### config.mk
export PLATFORM = asap7
export DESIGN_NAME = datapath_unit
export DESIGN_NICKNAME = d
export VERILOG_FILES = /design/src/rtl/datapath_unit.sv
export SDC_FILE = /design/constraint.sdc
export NUM_CORES = 1
export LEC_CHECK = 0
export BUFFER_PORTS_ARGS = -buffer_cell BUFx2_ASAP7_75t_R
export CORE_ASPECT_RATIO = 2
export CORE_MARGIN = 1.2
export CORE_UTILIZATION = 40
export CORNER = TC
export CTS_CLUSTER_SIZE = 24
export DETAILED_ROUTE_END_ITERATION = 8
export GPL_TIMING_DRIVEN = 0
export PLACE_DENSITY = 0.6
export SLEW_MARGIN = 30
export SYNTH_ARGS = -nofsm -noshare
export SYNTH_HDL_FRONTEND = slang
export SYNTH_SLANG_ARGS = --single-unit
### constraint.sdc
# times in ps, capacitances in fF
create_clock -name clk -period 730 [get_ports clk]
set_input_delay 146 -clock clk [delete_from_list [all_inputs] [get_ports clk]]
set_output_delay 146 -clock clk [all_outputs]
set_load 2 [all_outputs]
### src/rtl/datapath_unit.sv
// Execution datapath: Reg A/B, ADD/SUB with flags, small data memory with a
// registered debug read port, store event reporting and a sticky illegal flag.
module datapath_unit #(
    parameter int DATA_W    = 8,
    parameter int MEM_DEPTH = 16,
    parameter int CNT_W     = 8
) (
    input  logic              clk,
    input  logic              rst,
    input  logic [7:0]        instr,
    input  logic              we_a,
    input  logic              we_b,
    input  logic              alu_op,
    input  logic              do_alu,
    input  logic              do_store,
    input  logic [3:0]        mem_rd_addr,
    output logic [DATA_W-1:0] reg_a,
    output logic [DATA_W-1:0] reg_b,
    output logic [DATA_W-1:0] alu_result,
    output logic              zero_flag,
    output logic              carry_flag,
    output logic [DATA_W-1:0] mem_rd_data,
    output logic              store_valid,
    output logic [3:0]        store_addr,
    output logic [DATA_W-1:0] store_data,
    output logic [CNT_W-1:0]  store_count,
    output logic              illegal_op
);

    logic [DATA_W-1:0] reg_a_q, reg_a_d, reg_b_q, reg_b_d;
    logic [DATA_W-1:0] alu_result_q, alu_result_d;
    logic              zero_q, zero_d, carry_q, carry_d;
    logic [DATA_W-1:0] mem_q [MEM_DEPTH];
    logic [DATA_W-1:0] mem_d [MEM_DEPTH];
    logic [DATA_W-1:0] rd_data_q, rd_data_d;
    logic              store_valid_q, store_valid_d;
    logic [3:0]        store_addr_q, store_addr_d;
    logic [DATA_W-1:0] store_data_q, store_data_d;
    logic [CNT_W-1:0]  store_count_q, store_count_d;
    logic              illegal_q, illegal_d;

    logic              st_ok, rd_ok;
    logic [DATA_W:0]   sum, diff, res;

    // A 4-bit address can only fall outside the memory when it is shallower than 16.
    if (MEM_DEPTH >= 16) begin : g_full_map
        assign st_ok = 1'b1;
        assign rd_ok = 1'b1;
    end else begin : g_part_map
        assign st_ok = int'({28'd0, instr[3:0]}) < MEM_DEPTH;
        assign rd_ok = int'({28'd0, mem_rd_addr}) < MEM_DEPTH;
    end

    // Borrow falls out as the extra top bit of the widened subtraction.
    assign sum  = {1'b0, reg_a_q} + {1'b0, reg_b_q};
    assign diff = {1'b0, reg_a_q} - {1'b0, reg_b_q};
    assign res  = alu_op ? diff : sum;

    always_comb begin
        reg_a_d       = reg_a_q;
        reg_b_d       = reg_b_q;
        alu_result_d  = alu_result_q;
        zero_d        = zero_q;
        carry_d       = carry_q;
        mem_d         = mem_q;
        store_valid_d = 1'b0;
        store_addr_d  = store_addr_q;
        store_data_d  = store_data_q;
        store_count_d = store_count_q;
        illegal_d     = illegal_q | ($countones({we_a, we_b, do_alu, do_store}) > 1);
        rd_data_d     = rd_ok ? mem_q[mem_rd_addr] : '0;

        if (do_store) begin
            store_valid_d = 1'b1;
            store_addr_d  = instr[3:0];
            store_data_d  = reg_a_q;
            if (store_count_q != '1)
                store_count_d = store_count_q + CNT_W'(1);
            if (st_ok)
                mem_d[instr[3:0]] = reg_a_q;
            else
                illegal_d = 1'b1;
        end else if (do_alu) begin
            reg_a_d      = res[DATA_W-1:0];
            alu_result_d = res[DATA_W-1:0];
            carry_d      = res[DATA_W];
            zero_d       = (res[DATA_W-1:0] == '0);
        end else if (we_a) begin
            reg_a_d = DATA_W'(instr[3:0]);
        end else if (we_b) begin
            reg_b_d = DATA_W'(instr[3:0]);
        end
    end

    always_ff @(posedge clk or posedge rst) begin
        if (rst) begin
            reg_a_q       <= '0;
            reg_b_q       <= '0;
            alu_result_q  <= '0;
            zero_q        <= 1'b0;
            carry_q       <= 1'b0;
            for (int i = 0; i < MEM_DEPTH; i++) mem_q[i] <= '0;
            rd_data_q     <= '0;
            store_valid_q <= 1'b0;
            store_addr_q  <= '0;
            store_data_q  <= '0;
            store_count_q <= '0;
            illegal_q     <= 1'b0;
        end else begin
            reg_a_q       <= reg_a_d;
            reg_b_q       <= reg_b_d;
            alu_result_q  <= alu_result_d;
            zero_q        <= zero_d;
            carry_q       <= carry_d;
            mem_q         <= mem_d;
            rd_data_q     <= rd_data_d;
            store_valid_q <= store_valid_d;
            store_addr_q  <= store_addr_d;
            store_data_q  <= store_data_d;
            store_count_q <= store_count_d;
            illegal_q     <= illegal_d;
        end
    end

    assign reg_a       = reg_a_q;
    assign reg_b       = reg_b_q;
    assign alu_result  = alu_result_q;
    assign zero_flag   = zero_q;
    assign carry_flag  = carry_q;
    assign mem_rd_data = rd_data_q;
    assign store_valid = store_valid_q;
    assign store_addr  = store_addr_q;
    assign store_data  = store_data_q;
    assign store_count = store_count_q;
    assign illegal_op  = illegal_q;

endmodule

Yosys cells after proc, flatten, opt, wreduce, memory -nomap -nowiden
Cells that the tools add are included.
{"block": "op_classes", "bitwise": 6, "order_cmp": 4, "n_eq_ne": 1, "mux": 10, "reduce_logical": 7, "n_addsub": 6}
{"op": "$bwmux 128", "count": 1}
{"op": "$mux 8", "count": 5}
{"op": "$bmux 8 s4", "count": 1}
{"op": "$demux 8 s4", "count": 1}
{"op": "$ge 5x5->1 const B", "count": 2}
{"op": "$not 4->5", "count": 2}
{"op": "$add 8x4->9", "count": 1}
{"op": "$mux 9", "count": 1}
{"op": "$sub 8x4->9", "count": 1}
{"op": "$add 8x1->8 const B", "count": 1}
{"op": "$logic_not 8->1", "count": 1}
{"op": "$ne 8x8->1 const B", "count": 1}
{"op": "$reduce_and 2->1", "count": 3}
{"op": "$lt 5x1->1 const B", "count": 1}
{"op": "$add 1x1->2", "count": 2}
{"op": "$reduce_and 4->1", "count": 1}
{"op": "$add 2x2->3", "count": 1}
{"op": "$gt 3x1->1 const B", "count": 1}
{"op": "$not 1->1", "count": 3}
{"op": "$reduce_bool 2->1", "count": 1}
{"op": "$logic_and 1x1->1", "count": 1}
{"op": "$mux 1", "count": 1}
{"op": "$or 1x1->1", "count": 1}
{"block": "word_totals", "word_cells": 61, "register_bits": 180, "output_inout_bits": 56, "inputBits": 19}

Depth between registers and ports, before layout
Gate-level depths: netlist (run 1).
{"block": "depth", "ltp_word": 6, "depth_mapped": 11, "depth_no_buf": 10}

Worst setup path after synthesis (run 1)
Ideal clock, no wire load.
{"block": "synth_timing", "kind": "input -> register", "startpoint": "in alu_op", "endpoint": "reg zero_q (netlist: zero_flag)", "arrival_ps": 419.5, "required_ps": 706.8, "n_path_buf": 0, "setup_slack_ps": 287.3, "setup_ps": 23.2, "cell_stages": 9, "path_cell_list": "NOR2x1 -> XNOR2x2 -> FAx1 -> FAx1 -> OR3x1 -> OR3x1 -> NOR2x1 -> AND3x1 -> AO32x1"}
{"block": "synth_via", "elab_chain_cells": 2}
{"element": "start: declaration", "line": "13", "source": "input logic alu_op,"}
{"element": "$mux 9", "line": "57", "source": "assign res = alu_op ? diff : sum;"}
{"element": "via res[2]", "line": "43", "source": "logic [DATA_W:0] sum, diff, res;"}
{"element": "$logic_not 8->1", "line": "87", "source": "zero_d = (res[DATA_W-1:0] == '0);"}
{"element": "end signal: assignment", "line": "113", "source": "zero_q <= zero_d;"}
{"element": "end: declaration", "line": "32", "source": "logic zero_q, zero_d, carry_q, carry_d;"}
The timed path passes the listed nets, and every way through them passes these cells.
A chain may end at the register's enable or synchronous reset.

Worst setup path in the final report (run 1)
{"block": "layout_timing", "startpoint": "reg reg_a_q[7] (netlist: reg_a[7])", "endpoint": "out reg_a[7]"}
{"element": "start: declaration", "line": "30", "source": "logic [DATA_W-1:0] reg_a_q, reg_a_d, reg_b_q, reg_b_d;"}
{"element": "start signal: assignment", "line": "110", "source": "reg_a_q <= reg_a_d;"}
{"element": "end: declaration", "line": "17", "source": "output logic [DATA_W-1:0] reg_a,"}
No word-level cell between the ends.

==> impl_metrics.json, run 1 <==
{
  "synth_cell_types": 30,
  "crit_fanout": 10,
  "rsz0062_at_grt": "false",
  "yosys_warnings": 1,
  "synth_async_sr_flop_share_pct": 100.0,
  "leakagePower_nw": 108.3,
  "fp.dieH_um": 28.81,
  "cts_tree": "done",
  "setup_viol": 0,
  "ys_seq_elements": 180,
  "crit_type": "reg2out",
  "wl_per_cell_um": 2.440,
  "io_pins": 75,
  "drt_pre_antenna_iters": 4,
  "postSynthCellCount": 992,
  "hpwl_mm": 2.701,
  "regArea_um2": 68.23,
  "place_area_um2": 159.3,
  "numPortBuffers": 62,
  "via_count": 9833,
  "path_clk_slew_ps": 14,
  "grt_pass1_vias": 9109,
  "root_buffer": "BUFx8",
  "r2r-end": "zero_flag",
  "netlist_area_um2": 139.5,
  "multi_input_area_um2": 60.17,
  "min-delay-path-class": "reg2reg",
  "cts-resized-gates": 0,
  "vias_per_cell": 6.726,
  "fin_cells": 1462,
  "critPathLaunchType": "register",
  "drtIter0Drc": 145,
  "grt_max_degree": 42,
  "timing.final.crit_share_pct": 65.54,
  "finalHoldWorstSlack_ps": 56.44,
  "worstRegToRegCells": 9,
  "final_hold_viol_count": 0,
  "gr-total-overflow": 0,
  "reg2reg_slack_ps": 261,
  "outcome": "finished, final reports clean",
  "area_growth_pct": 18.99,
  "synth_area_per_cell_um2": 0.1406,
  "htree_levels": 4,
  "maxSlewViolCount": 0,
  "hp-start": "alu_result[4]",
  "post-cts-setup-buffers": 0,
  "relSlewSlack_pct": 60.35,
  "finalInstanceArea_um2": 166.0,
  "cts_hold_buf": 0,
  "fin_skew_ps": 8.677,
  "internal_power_mw": 0.8514,
  "r2r_start": "reg_a[1]",
  "fill_cells": 1856,
  "p_seq_share_pct": 37.9,
  "ant_nets": 0,
  "layout-drive-gt1-share_pct": 33.28,
  "routed_wl_mm": 3.568,
  "fmax_ghz": 2.090,
  "p_per_area_mw_per_mm2": 7688,
  "pre_cts_ws_ps": 220.0,
  "p_sw_mw": 0.4244,
  "worstHoldPathCells": 1,
  "crit_arrival_ps": 332,
  "irDropWorstVdd_mv": 2.261,
  "start_util_pct": 40.58,
  "numCtsBuffers": 17,
  "swShare_pct": 33.26,
  "die_area_um2": 449.5,
  "gp_congestion": 0.5770,
  "antenna_cells": 0,
  "synthFlopType": "DFFASRHQNx1",
  "cp_data_required_time_ps": 584,
  "startpoint": "reg_a[7]",
  "tns_ps": 0,
  "grt_pass1_wl_mm": 5.360,
  "final.setup.worst_slack_ps": 251.6,
  "worst_pin_slew_ps": 126.9,
  "cp-end-kind": "output port",
  "layout.nets": 1280,
  "clock_path_buffers": 2,
  "p_comb_share_pct": 38.7,
  "dp_cells": 1434,
  "period_minus_slack_ps": 478.4,
  "maxCapViolations": 0,
  "rows": 97,
  "clock_latency_ps": 82,
  "power_frac_clock_pct": 23.5,
  "whs_endpoint": "alu_result[4]",
  "coreArea_um2": 343.7,
  "seq_area_frac_synth_pct": 48.92,
  "clock-sinks": 180,
  "die_x_um": 15.60,
  "grt_usage_pct": 9.761,
  "route.detailed.drc": 0
}
## synth_stat cells (11+ instances only)
master       number  area (µm²)
OA21x2          160       16.33
AO21x1           88       7.698
BUFx2            68       4.957
INVx1           129       5.642
XNOR2x2          11       1.764
NAND2x1         166       14.52
OA211x2          58       6.765
DFFASRHQNx1     180       68.23
OR2x2            14       1.225
OR3x1            37       3.237
OAI21x1          14       1.633
AND3x1           20       1.750
## critical path: stages (launching register included)
cell	delay (ps)
DFFASRHQNx1	84
INVx1	73
BUFx2	58
BUFx2	32
## final cells by class
class,instances,area share [%]
multi-input cells,610,36.26
flip-flops and latches,180,41.11
inverters,129,3.426
tie cells,184,4.849
clock inverters,3,0.1493
clock buffers,25,3.874
plain buffers,71,3.215
well taps,194,3.409
repair buffers,66,3.707
## state kept, by name, summed over array words and instances, names as in the netlist
signal       flops
store_count      8
reg_b            4
store_valid      1
carry_flag       1
store_addr       4
mem_rd_data      8
reg_a            8
zero_flag        1
illegal_op       1
mem_q          128
alu_result       8
store_data       8
## placed cells by master, fill, tap and decap left out
cell	n
AND2x2	7
AND3x1	20
AND4x1	1
AO21x1	88
AO21x2	2
AO22x1	5
AO31x2	1
AO32x1	2
AOI21x1	1
BUFx10	1
BUFx16f	17
BUFx2	133
BUFx24	3
BUFx3	1
BUFx6f	2
BUFx8	5
DFFASRHQNx1	180
FAx1	2
INVx1	128
INVx3	2
INVx4	1
INVx5	1
MAJx2	2
NAND2x1	166
NOR2x1	7
OA211x2	58
OA21x2	160
OAI21x1	14
OAI22x1	2
OR2x2	14
OR3x1	37
OR4x1	3
TIEHIx1	180
TIELOx1	4
XNOR2x1	6
XNOR2x2	11
XOR2x2	1
## stage by stage
step	utilization (%)	power [mW]
global route	48.29	1.317
floorplan	-	0.8795
finish	48.29	1.276
global placement	45.86	0.9798
detailed placement	46.35	0.9810
CTS	48.29	1.281
## per-layer routing
metal	global-route usage (%)	routed length [µm]	vias to the layer above
M7	0	1	-
M6	0	0	2
M5	2.355	78	2
M4	1.952	201	53
M3	24.40	2135	497
M2	17.97	1150	5692
M1	-	-	3587
## worst max-delay path by stage
stage / slack [ps] / cells past startpoint / end
2_1_floorplan: 92 / 1 / alu_result[0]
3_3_place_gp: -84 / 2 / mem_q[104]
3_5_place_dp: 220 / 10 / zero_flag
4_1_cts: 246 / 3 / reg_a[7]
5_1_grt: 238 / 3 / reg_a[7]
6_report: 252 / 3 / reg_a[7]
## power groups by stage
stage	Clock, mW	Sequential, mW	Combinational (mW)
after floorplan	0	0.482	0.398
after global placement	0	0.492	0.488
after detailed placement	0	0.488	0.493
after CTS	0.302	0.484	0.495
after global routing	0.310	0.489	0.518
final	0.299	0.483	0.493
## kinds of logic (layout without fill, tap and decap cells)
logic type               after synthesis  in the layout  share of synthesized area [%]
adder cells (fa/ha/maj)                4              4                         0.4809
other                                  2            184                        0.06272
buffers and inverters                200            294                          7.872
XOR/XNOR                              18             18                          2.133
AO/OA/AOI/OAI                        333            333                          24.49
flip-flops                           180            180                          48.92
AND/OR/NAND/NOR                      255            255                          16.04
Power figures use the tool's default switching activity.
==> run 2, diff against run 1 <==
- clock period: 730 -> 450 ps (I/O delays scaled with it)
==> run 2 against run 1 <==
Against the previous run:
- sequential share of layout area about the same
- total power increased by 65%
- clock-buffer cell count increased by 3
- global-route usage about the same
- sequential cell count unchanged
- non-clock buffer count decreased by 2
- clock skew increased by 0.74 ps
- largest power group unchanged
- utilization about the same
- die area unchanged
- largest cell class unchanged
- cell count increased by 0.14%
==> impl_metrics.json, run 2 (synthesized netlist as in run 1, its figures left out) <==
{
  "grt_pass1_vias": 9041,
  "fmax_ghz": 2.275,
  "clock_latency_ps": 84,
  "htree_levels": 4,
  "layout-drive-gt1-share_pct": 33.46,
  "routed_wl_mm": 3.543,
  "worst_pin_slew_ps": 155.7,
  "wl_per_cell_um": 2.420,
  "start_util_pct": 40.58,
  "fp.dieH_um": 28.81,
  "area_growth_pct": 18.96,
  "final_hold_viol_count": 0,
  "io_pins": 75,
  "cts_tree": "done",
  "reg2reg_slack_ps": 10,
  "cpMaxStageDelayCell": "FAx1",
  "grt_max_degree": 68,
  "grt_pass1_wl_mm": 5.323,
  "irDropWorstVdd_mv": 3.502,
  "internal_power_mw": 1.404,
  "ant_nets": 0,
  "layout.nets": 1278,
  "fill_cells": 1823,
  "crit_path_end": "zero_flag",
  "hpwl_mm": 2.686,
  "r2r_start": "reg_a[1]",
  "rows": 97,
  "clock-sinks": 180,
  "numCtsBuffers": 17,
  "regMostFlops": "mem_q",
  "leakagePower_nw": 108.1,
  "period_minus_slack_ps": 439.6,
  "path_clk_slew_ps": 13,
  "r2r-end": "zero_flag",
  "timing.final.crit_share_pct": 97.70,
  "fin_skew_ps": 9.413,
  "antenna_cells": 0,
  "p_seq_share_pct": 37.3,
  "drtIter0Drc": 140,
  "p_sw_mw": 0.6979,
  "grt_usage_pct": 9.721,
  "gp_congestion": 0.5636,
  "relSlewSlack_pct": 51.36,
  "layout_common_cells": "180 x DFFASRHQNx1, 180 x TIEHIx1, 166 x NAND2x1",
  "vias_per_cell": 6.704,
  "p_per_area_mw_per_mm2": 12670,
  "rsz0062_at_grt": "false",
  "crit_type": "reg2reg",
  "p_comb_share_pct": 38.0,
  "pre_cts_ws_ps": -11.51,
  "die_area_um2": 449.5,
  "slowest_delay_ps": 78,
  "clock_path_buffers": 2,
  "cp_data_required_time_ps": 511,
  "hp-start": "do_store",
  "worstRegToRegCells": 9,
  "route.detailed.drc": 0,
  "crit_arrival_ps": 501,
  "crit_fanout": 11,
  "min-delay-path-class": "in2reg",
  "coreArea_um2": 343.7,
  "maxSlewViolCount": 0,
  "power_frac_clock_pct": 24.7,
  "root_buffer": "BUFx8",
  "die_x_um": 15.60,
  "largest_register_ffs": 128,
  "post-cts-setup-buffers": 0,
  "outcome": "finished, final reports clean",
  "maxCapViolations": 0,
  "cp-end-kind": "register",
  "setup_viol": 0,
  "swShare_pct": 33.21,
  "cp_cell_sequence": "INVx2 -> BUFx2 -> FAx1 -> FAx1 -> OR3x1 -> OR3x1 -> NOR2x1 -> AND3x1 -> AO32x1",
  "startpoint": "reg_a[1]",
  "tns_ps": 0,
  "numPortBuffers": 62,
  "critPathLaunchType": "register",
  "final.setup.worst_slack_ps": 10.36,
  "drt_pre_antenna_iters": 4,
  "gr-total-overflow": 0,
  "via_count": 9815
}
==> run 2: repair_timing <==
| item | in CTS | in global routing |
|---|---|---|
| setup endpoints to repair | 1 | 0 |
| gates resized for setup | 1 | 0 |
| endpoints found under the hold margin | 0 | 0 |
| hold buffers | 0 | 0 |
==> run 2: metrics by stage <==
step	total power, mW	util, %	area [µm²]	hold WS [ps]	instances
floorplan	1.424	-	147.4	54.80	1174
CTS	2.109	48.28	165.9	12.74	1464
finish	2.102	48.28	165.9	14.96	1464
detailed placement	1.588	46.15	158.6	56.99	1432
global placement	1.585	45.87	157.6	57.01	1430
global route	2.168	48.28	165.9	9.878	1464
==> run 2: cell type report <==
cell class,instances,area (µm²),share of cell area [%]
well taps,194,5.657,3.409
plain buffers,71,5.336,3.216
flip-flops and latches,180,68.23,41.12
tie cells,184,8.048,4.851
clock buffers,28,6.940,4.183
clock inverters,4,0.3791,0.2285
multi-input cells,610,60.17,36.27
repair buffers,64,5.395,3.251
inverters,129,5.759,3.471
==> run 2: per-layer routing <==
layer | global-route usage [%] | vias up | wire length [µm]
M2 | 18.18 | 5703 | 1139
M7 | 0 | - | 0
M1 | - | 3588 | -
M5 | 2.151 | 0 | 72
M6 | 0 | 0 | 0
M3 | 23.97 | 479 | 2112
M4 | 2.248 | 45 | 218
==> run 2: worst min path at each step <==
| stage | cells after the start | slack (ps) | endpoint |
|---|---|---|---|
| after floorplan | 1 | 55 | alu_result[4] |
| after global placement | 1 | 57 | alu_result[4] |
| after detailed placement | 1 | 57 | alu_result[4] |
| after CTS | 1 | 13 | store_valid |
| after global routing | 2 | 10 | alu_result[5] |
| final | 1 | 15 | store_valid |
==> run 2: critical path, delay by kind of cell, from the launching register on <==
family / cells / cell delay [ps]
DFF: 1 / 64
and+or+nand+nor: 4 / 122
buffers and inverters: 2 / 79
AOI/OAI and AO/OA: 1 / 24
adders and majority gates: 2 / 127
==> run 2: power groups by stage <==
stage / clock, mW / combinational (mW) / sequential (mW)
after floorplan: 0 / 0.645 / 0.779
after global placement: 0 / 0.790 / 0.795
after detailed placement: 0 / 0.796 / 0.792
after CTS: 0.524 / 0.800 / 0.785
after global routing: 0.539 / 0.835 / 0.794
final: 0.520 / 0.798 / 0.784
